`src/rtl/bfp_pkg.sv`:
```
// Shared definitions for the bf16 -> block-floating-point sequencer slice.
package bfp_pkg;

    // bf16 lane layout: {sign, exponent[7:0], fraction[6:0]}
    localparam int unsigned BF16_W        = 16;
    localparam int unsigned BF16_SIGN_BIT = 15;
    localparam int unsigned BF16_EXP_LSB  = 7;
    localparam int unsigned BF16_FRAC_W   = 7;

    typedef enum logic [1:0] {
        StIdle,
        StRun,
        StDrain
    } seq_state_e;

    // Pipeline depth of bf16_to_bfp_core: max-exponent tree depth by lane-count band,
    // plus the shift/round stages for the mantissa width.
    function automatic int unsigned core_latency(input int unsigned num,
                                                 input int unsigned exp_w,
                                                 input int unsigned mant_w);
        int unsigned max_lat;
        if (exp_w == 0) return 0;  // no exponent field means no core
        if (num <= 4)        max_lat = 2;
        else if (num <= 12)  max_lat = 4;
        else if (num <= 36)  max_lat = 6;
        else if (num <= 108) max_lat = 8;
        else                 max_lat = 10;
        return max_lat + (($clog2(mant_w) + 1) / 2) + 2;
    endfunction

endpackage

```
`src/rtl/bfp_block_sequencer_fifo.sv`:
```
// Synchronous output FIFO holding {shared exponent, mantissas, last} per block.
module bfp_out_fifo #(
    parameter int unsigned WIDTH = 8,
    parameter int unsigned DEPTH = 16
) (
    input  logic                         clk,
    input  logic                         rst,
    input  logic                         push,
    input  logic [WIDTH-1:0]             wdata,
    input  logic                         pop,
    output logic [WIDTH-1:0]             rdata,
    output logic                         empty,
    output logic [$clog2(DEPTH+1)-1:0]   count
);

    localparam int unsigned PtrW = (DEPTH > 1) ? $clog2(DEPTH) : 1;
    localparam int unsigned CntW = $clog2(DEPTH + 1);

    logic [WIDTH-1:0] mem [DEPTH];
    logic [PtrW-1:0]  wr_ptr;
    logic [PtrW-1:0]  rd_ptr;
    logic [CntW-1:0]  cnt;
    logic             full;
    logic             do_push;
    logic             do_pop;

    assign empty   = (cnt == '0);
    assign full    = (cnt == CntW'(DEPTH));
    assign do_pop  = pop && !empty;
    // A push into a full FIFO is still legal when the head leaves on the same edge.
    assign do_push = push && (!full || do_pop);
    assign rdata   = mem[rd_ptr];
    assign count   = cnt;

    // Pointer and occupancy bookkeeping.
    always_ff @(posedge clk or posedge rst) begin
        if (rst) begin
            wr_ptr <= '0;
            rd_ptr <= '0;
            cnt    <= '0;
        end else begin
            if (do_push) wr_ptr <= (wr_ptr == PtrW'(DEPTH - 1)) ? '0 : wr_ptr + PtrW'(1);
            if (do_pop)  rd_ptr <= (rd_ptr == PtrW'(DEPTH - 1)) ? '0 : rd_ptr + PtrW'(1);
            if (do_push && !do_pop)      cnt <= cnt + CntW'(1);
            else if (!do_push && do_pop) cnt <= cnt - CntW'(1);
        end
    end

    // Storage array; contents need no reset since count gates visibility.
    always_ff @(posedge clk) begin
        if (do_push) mem[wr_ptr] <= wdata;
    end

endmodule

```
`src/rtl/bfp_block_sequencer.sv`:
```
// Frames bf16 blocks into a fixed-latency BFP core and buffers results with credit flow control.
module bfp_block_sequencer
    import bfp_pkg::*;
#(
    parameter int unsigned NUM          = 10,
    parameter int unsigned EXP_W        = 8,
    parameter int unsigned MANT_W       = 8,
    parameter int unsigned CORE_LATENCY = core_latency(NUM, EXP_W, MANT_W),
    parameter int unsigned FIFO_DEPTH   = 16,
    parameter int unsigned NX_MODE      = 1
) (
    input  logic                    clk,
    input  logic                    rst,
    input  logic                    start,
    input  logic [15:0]             num_blocks,
    output logic                    busy,
    output logic                    done,
    input  logic                    in_valid,
    output logic                    in_ready,
    input  logic [NUM*BF16_W-1:0]   in_data,
    output logic [NUM-1:0]          core_sign,
    output logic [NUM*EXP_W-1:0]    core_exp,
    output logic [NUM*MANT_W-1:0]   core_mant,
    input  logic [EXP_W-1:0]        core_shared_exp,
    input  logic [NUM*MANT_W-1:0]   core_sdata,
    output logic                    out_valid,
    input  logic                    out_ready,
    output logic [EXP_W-1:0]        out_exp,
    output logic [NUM*MANT_W-1:0]   out_data,
    output logic                    out_last
);

    localparam int unsigned DataW = EXP_W + NUM * MANT_W + 1;
    localparam int unsigned CntW  = $clog2(FIFO_DEPTH + 1);

    if (FIFO_DEPTH < CORE_LATENCY + 2) begin : g_depth_check
        $error("FIFO_DEPTH must be at least CORE_LATENCY+2");
    end
    if (NX_MODE > 1) begin : g_nx_check
        $error("NX_MODE must be 0 or 1");
    end

    seq_state_e                 state;
    logic [15:0]                num_q;
    logic [15:0]                blk_in;
    logic [CORE_LATENCY:0]      vld_pipe;
    logic [CORE_LATENCY:0]      last_pipe;
    logic [CntW-1:0]            inflight;
    logic [CntW-1:0]            fifo_count;
    logic [CntW:0]              credit_used;
    logic                       fifo_empty;
    logic [DataW-1:0]           fifo_rdata;
    logic                       accept;
    logic                       last_in;
    logic                       push;
    logic                       pop;
    logic [NUM-1:0]             sign_n;
    logic [NUM*EXP_W-1:0]       exp_n;
    logic [NUM*MANT_W-1:0]      mant_n;

    // Every block admitted must already own a FIFO slot, since the core cannot stall.
    assign credit_used = {1'b0, fifo_count} + {1'b0, inflight};
    assign in_ready    = (state == StRun) && (credit_used < (CntW + 1)'(FIFO_DEPTH));
    assign accept      = in_valid && in_ready;
    assign last_in     = (blk_in == num_q - 16'd1);
    assign push        = vld_pipe[CORE_LATENCY];
    assign out_valid   = !fifo_empty;
    assign pop         = out_valid && out_ready;
    assign {out_exp, out_data, out_last} = fifo_rdata;

    // Split each bf16 lane into sign, exponent and mantissa with the implicit leading one.
    always_comb begin
        sign_n = '0;
        exp_n  = '0;
        mant_n = '0;
        for (int i = 0; i < NUM; i++) begin
            sign_n[i]                    = in_data[BF16_W*i + BF16_SIGN_BIT];
            exp_n[EXP_W*i +: EXP_W]      = in_data[BF16_W*i + BF16_EXP_LSB +: EXP_W];
            // Zero and denormal lanes carry no hidden bit.
            mant_n[MANT_W*i +: MANT_W]   = MANT_W'({(in_data[BF16_W*i + BF16_EXP_LSB +: EXP_W] != '0),
                                                    in_data[BF16_W*i +: BF16_FRAC_W]});
        end
    end

    // Core input registers, loaded only on an accepted block.
    always_ff @(posedge clk or posedge rst) begin
        if (rst) begin
            core_sign <= '0;
            core_exp  <= '0;
            core_mant <= '0;
        end else if (accept) begin
            core_sign <= sign_n;
            core_exp  <= exp_n;
            core_mant <= mant_n;
        end
    end

    // Track which core slots hold a real block, and how many are in flight.
    always_ff @(posedge clk or posedge rst) begin
        if (rst) begin
            vld_pipe  <= '0;
            last_pipe <= '0;
            inflight  <= '0;
        end else begin
            vld_pipe  <= {vld_pipe[CORE_LATENCY-1:0], accept};
            last_pipe <= {last_pipe[CORE_LATENCY-1:0], accept && last_in};
            if (accept && !push)      inflight <= inflight + CntW'(1);
            else if (!accept && push) inflight <= inflight - CntW'(1);
        end
    end

    // Message framing FSM with registered busy/done.
    always_ff @(posedge clk or posedge rst) begin
        if (rst) begin
            state  <= StIdle;
            busy   <= 1'b0;
            done   <= 1'b0;
            num_q  <= '0;
            blk_in <= '0;
        end else begin
            done <= 1'b0;
            unique case (state)
                StIdle: begin
                    if (start) begin
                        if (num_blocks == '0) begin
                            done <= 1'b1;
                        end else begin
                            state  <= StRun;
                            busy   <= 1'b1;
                            num_q  <= num_blocks;
                            blk_in <= '0;
                        end
                    end
                end
                StRun: begin
                    if (accept) begin
                        blk_in <= blk_in + 16'd1;
                        if (last_in) state <= StDrain;
                    end
                end
                StDrain: begin
                    if (pop && out_last) begin
                        state <= StIdle;
                        busy  <= 1'b0;
                        done  <= 1'b1;
                    end
                end
                default: state <= StIdle;
            endcase
        end
    end

    bfp_out_fifo #(
        .WIDTH (DataW),
        .DEPTH (FIFO_DEPTH)
    ) u_out_fifo (
        .clk   (clk),
        .rst   (rst),
        .push  (push),
        .wdata ({core_shared_exp, core_sdata, last_pipe[CORE_LATENCY]}),
        .pop   (pop),
        .rdata (fifo_rdata),
        .empty (fifo_empty),
        .count (fifo_count)
    );

endmodule

```
`config.mk`:
```
export PLATFORM = asap7
export DESIGN_NAME = bfp_block_sequencer
export DESIGN_NICKNAME = d
export VERILOG_FILES = /design/src/rtl/bfp_pkg.sv /design/src/rtl/bfp_block_sequencer_fifo.sv /design/src/rtl/bfp_block_sequencer.sv
export SDC_FILE = /design/constraint.sdc
export NUM_CORES = 2
export LEC_CHECK = 0
export BUFFER_PORTS_ARGS = -buffer_cell BUFx2_ASAP7_75t_R
export CAP_MARGIN = 0
export CORE_MARGIN = 1.2
export CORE_UTILIZATION = 42
export CORNER = BC
export DETAILED_ROUTE_END_ITERATION = 12
export SLEW_MARGIN = 20
export SYNTH_ARGS = -nofsm -noshare
export SYNTH_HDL_FRONTEND = slang
export SYNTH_SLANG_ARGS = --single-unit
export TNS_END_PERCENT = 100
```
`constraint.sdc`:
```
# times in ps, capacitances in fF
create_clock -name clk -period 630 [get_ports clk]
set_input_delay 31.5 -clock clk [delete_from_list [all_inputs] [get_ports clk]]
set_output_delay 31.5 -clock clk [all_outputs]
set_load 0.5 [all_outputs]
```
==> flow_summary.json <==
{
  "run_status": "completed",
  "tritoncts": "built",
  "ys_top_cells_by_area": "DFFHQNx1_ASAP7_75t_R, AO21x1_ASAP7_75t_R, NOR2x1_ASAP7_75t_R, DFFASRHQNx1_ASAP7_75t_R, OA211x2_ASAP7_75t_R",
  "yosys_warnings": 1,
  "clock-root-buffer": "BUFx16f_ASAP7_75t_R",
  "post_cts_setup_inserts": 0,
  "grt_max_degree": 181,
  "total_leakage_power_nw": 848,
  "routabilityCongestion": 0.575,
  "stdcell_count": 10956,
  "postSynthRegisterBits": 1666,
  "crit_path_start_kind": "register",
  "area_growth_syn_to_layout_pct": 15.6,
  "timing.hold.worst.class": "input port to register",
  "dieHeight_um": 54.0,
  "min_period_over_period_pct": 82.5,
  "post_cts.resized_instances": 0,
  "timing.critical_path.arrival_ps": 488,
  "syn_avg_cell_area_sq_um": 0.128,
  "drt-pass1-iter-count": 5,
  "place_inst": 9464,
  "die_w_um": 54.0,
  "place_ws_ps": 210,
  "setup_total_negative_slack_ps": 0,
  "grt_overflow": 0,
  "yosys.area.top_type": "DFFHQNx1_ASAP7_75t_R",
  "fin_skew_ps": 11.8,
  "ys_async_sr_fraction_pct": 14.5,
  "finish.net_count": 10580,
  "timing.setup.critical_path_class": "register to output port",
  "clk_pin_slew_ps": 19,
  "drc_errors": 0,
  "grt_pass1_wl_mm": 41.9,
  "antenna_violating_nets_post_route": 0,
  "synth_cell_types": 44,
  "finalWorstPathRequiredPeriod_ps": 520,
  "syn-cell-area_sq_um": 1120,
  "timing_max_transition_violations_final": 0,
  "drt-initial-drc-count": 1781,
  "final_critical_path_setup_slack_ps": 110,
  "routed_wl_mm": 28.2,
  "n_fill_cell": 12961,
  "io_pins": 532,
  "rows": 190,
  "register_area_sq_um": 507,
  "clkLatencyLatePin_ps": 85,
  "maximum_net_fanout_on_the_critical_path": 65,
  "core_region_area_sq_um": 2640,
  "multi_input_area_sq_um": 522,
  "hpwl_mm": 15.7,
  "grt_pass1_vias": 74196,
  "insertedDiodeCount": 0,
  "worst_slew_pin_slew_ps": 277,
  "gr-usage-all-layers_pct": 11.2,
  "synthCells": 8767,
  "cts.sink_count": 1666,
  "cts-htree-levels": 3,
  "dominantRegCellSynth": "DFFHQNx1_ASAP7_75t_R",
  "start_util_pct": 42.3,
  "drt-wirelength-per-cell_um": 2.57,
  "rsz_0062_raised_after_global_routing": "no",
  "drv.max_cap_violation_count": 0,
  "power.ir.vdd_worst_uv": 5670,
  "power-per-cell-area_nw_per_um2": 9450,
  "cp.required_ps": 599,
  "tritoncts.num_buffers": 91,
  "drive_above_1_share_pct": 33.5,
  "cts_hold_buffers": 1307,
  "timing.critical_path.to_type": "output port",
  "place.port_buffers": 531,
  "report.final.hold_viol_count": 0,
  "seq_area_frac_synth_pct": 45.4,
  "post-route-util_pct": 48.9,
  "setup_viol_count_final": 0,
  "maxSlewHeadroom_pct": 13.5,
  "via_per_inst": 7.43,
  "clk_path_buf_depth": 3,
  "fmax_mhz": 1920,
  "synth_largest_type_area_fraction_pct": 37.1,
  "via_count": 81364,
  "design.die.area_sq_um": 2910
}
==> metrics by stage <==
stage / total power (W) / area, sq um / hold WS [ps]
2_1_floorplan: 0.00757 / 1130 / 30.8
3_3_place_gp: 0.00837 / 1140 / 31.0
3_5_place_dp: 0.00837 / 1140 / 31.2
4_1_cts: 0.0122 / 1290 / 0.0296
5_1_grt: 0.0126 / 1290 / 7.90
6_report: 0.0122 / 1290 / 14.6
==> Yosys cell counts (16+ instances only) <==
cell,count
DFFHQNx1_ASAP7_75t_R,1424
BUFx2_ASAP7_75t_R,659
OR3x1_ASAP7_75t_R,199
BUFx3_ASAP7_75t_R,58
DFFASRHQNx1_ASAP7_75t_R,242
OA21x2_ASAP7_75t_R,340
BUFx6f_ASAP7_75t_R,17
AND2x2_ASAP7_75t_R,177
OA211x2_ASAP7_75t_R,520
NOR2x1_ASAP7_75t_R,1421
OAI21x1_ASAP7_75t_R,133
INVx1_ASAP7_75t_R,740
XNOR2x2_ASAP7_75t_R,29
NAND2x1_ASAP7_75t_R,554
OR4x1_ASAP7_75t_R,27
AOI21x1_ASAP7_75t_R,16
AO21x1_ASAP7_75t_R,1741
AND3x1_ASAP7_75t_R,140
OR2x2_ASAP7_75t_R,250
==> layer usage <==
metal | GRT usage (%) | routed length (um) | vias to the layer above
M1 | - | - | 31482
M2 | 26.5 | 11100 | 45204
M3 | 23.3 | 13700 | 4064
M4 | 2.37 | 2420 | 586
M5 | 2.43 | 897 | 20
M6 | 0.295 | 86 | 8
M7 | 0 | 0 | -
==> layout by cell type (no fill, tap or decap), types with 5 or more instances in the layout <==
| cell type | n |
|---|---|
| AND4x1_ASAP7_75t_R | 8 |
| BUFx16f_ASAP7_75t_R | 29 |
| NOR2x1_ASAP7_75t_R | 1420 |
| DFFHQNx1_ASAP7_75t_R | 1424 |
| AND2x2_ASAP7_75t_R | 169 |
| BUFx12_ASAP7_75t_R | 5 |
| BUFx4f_ASAP7_75t_R | 19 |
| INVx5_ASAP7_75t_R | 5 |
| XNOR2x2_ASAP7_75t_R | 29 |
| AND5x1_ASAP7_75t_R | 9 |
| AOI21x1_ASAP7_75t_R | 16 |
| OR5x1_ASAP7_75t_R | 5 |
| AO21x1_ASAP7_75t_R | 1741 |
| OR2x2_ASAP7_75t_R | 250 |
| NAND2x1_ASAP7_75t_R | 554 |
| AND2x6_ASAP7_75t_R | 11 |
| TIEHIx1_ASAP7_75t_R | 242 |
| XOR2x2_ASAP7_75t_R | 10 |
| OA21x2_ASAP7_75t_R | 340 |
| BUFx6f_ASAP7_75t_R | 40 |
| DFFASRHQNx1_ASAP7_75t_R | 242 |
| INVx1_ASAP7_75t_R | 735 |
| BUFx3_ASAP7_75t_R | 60 |
| INVx3_ASAP7_75t_R | 23 |
| OAI21x1_ASAP7_75t_R | 133 |
| OA211x2_ASAP7_75t_R | 520 |
| OR4x1_ASAP7_75t_R | 27 |
| OR3x1_ASAP7_75t_R | 199 |
| BUFx2_ASAP7_75t_R | 1847 |
| BUFx24_ASAP7_75t_R | 90 |
| AND3x1_ASAP7_75t_R | 136 |
==> state kept, by name (all words and copies together), names as in the netlist, 5 cells and up <==
signal,cells
u_out_fifo.mem,1424
core_exp,80
core_mant,80
blk_in,16
num_q,16
core_sign,10
last_pipe,9
vld_pipe,9
inflight,5
u_out_fifo.count,5
==> path summary, 6_finish.rpt <==
| kind | start | endpoint | slack [ps] | cells after the start |
|---|---|---|---|---|
| hold / removal | core_sdata[40] | u_out_fifo.mem[15][41] | 15 | 5 |
| setup / recovery | u_out_fifo.rd_ptr[0] | out_data[28] | 110 | 7 |
| max in group asynchronous | rst | core_exp[50] | 433 | 12 |
| setup reg to reg | u_out_fifo.count[0] | u_out_fifo.mem[8][70] | 244 | 7 |
| min in group asynchronous | rst | core_mant[3] | 25 | 9 |
| hold reg to reg | last_pipe[1] | last_pipe[2] | 24 | 1 |
==> critical path: stages, from the launching register on <==
cell and delay [ps]:
DFFASRHQNx1_ASAP7_75t_R 104, INVx3_ASAP7_75t_R 86, BUFx3_ASAP7_75t_R 55, OA211x2_ASAP7_75t_R 56
OR3x1_ASAP7_75t_R 21, AND3x1_ASAP7_75t_R 13, AO21x1_ASAP7_75t_R 17, BUFx2_ASAP7_75t_R 15
==> cell families after synthesis <==
family	Yosys count	synth area share (%)
xor+xnor	39	0.560
buf+inv	1491	8.04
compound gates	2762	23.9
simple gates	2804	22.1
other cells	1	0.00391
fa+ha+maj	4	0.0600
flops	1666	45.4
==> power breakdown <==
group | switching [W] | leakage [nW] | internal, W
registers | 0.0000979 | 204 | 0.00381
logic | 0.00226 | 593 | 0.00225
clock network | 0.00153 | 50.9 | 0.00226
==> area by class of cell <==
type	instances	area share [%]
well taps	572	1.29
tie cells	242	0.819
repair buffers	1958	11.7
clock buffers	136	3.64
clock inverters	32	0.366
multi-input cells	5609	40.4
inverters	741	2.52
flip-flops and latches	1666	39.2
No activity file was read; power rests on OpenSTA's default activity.
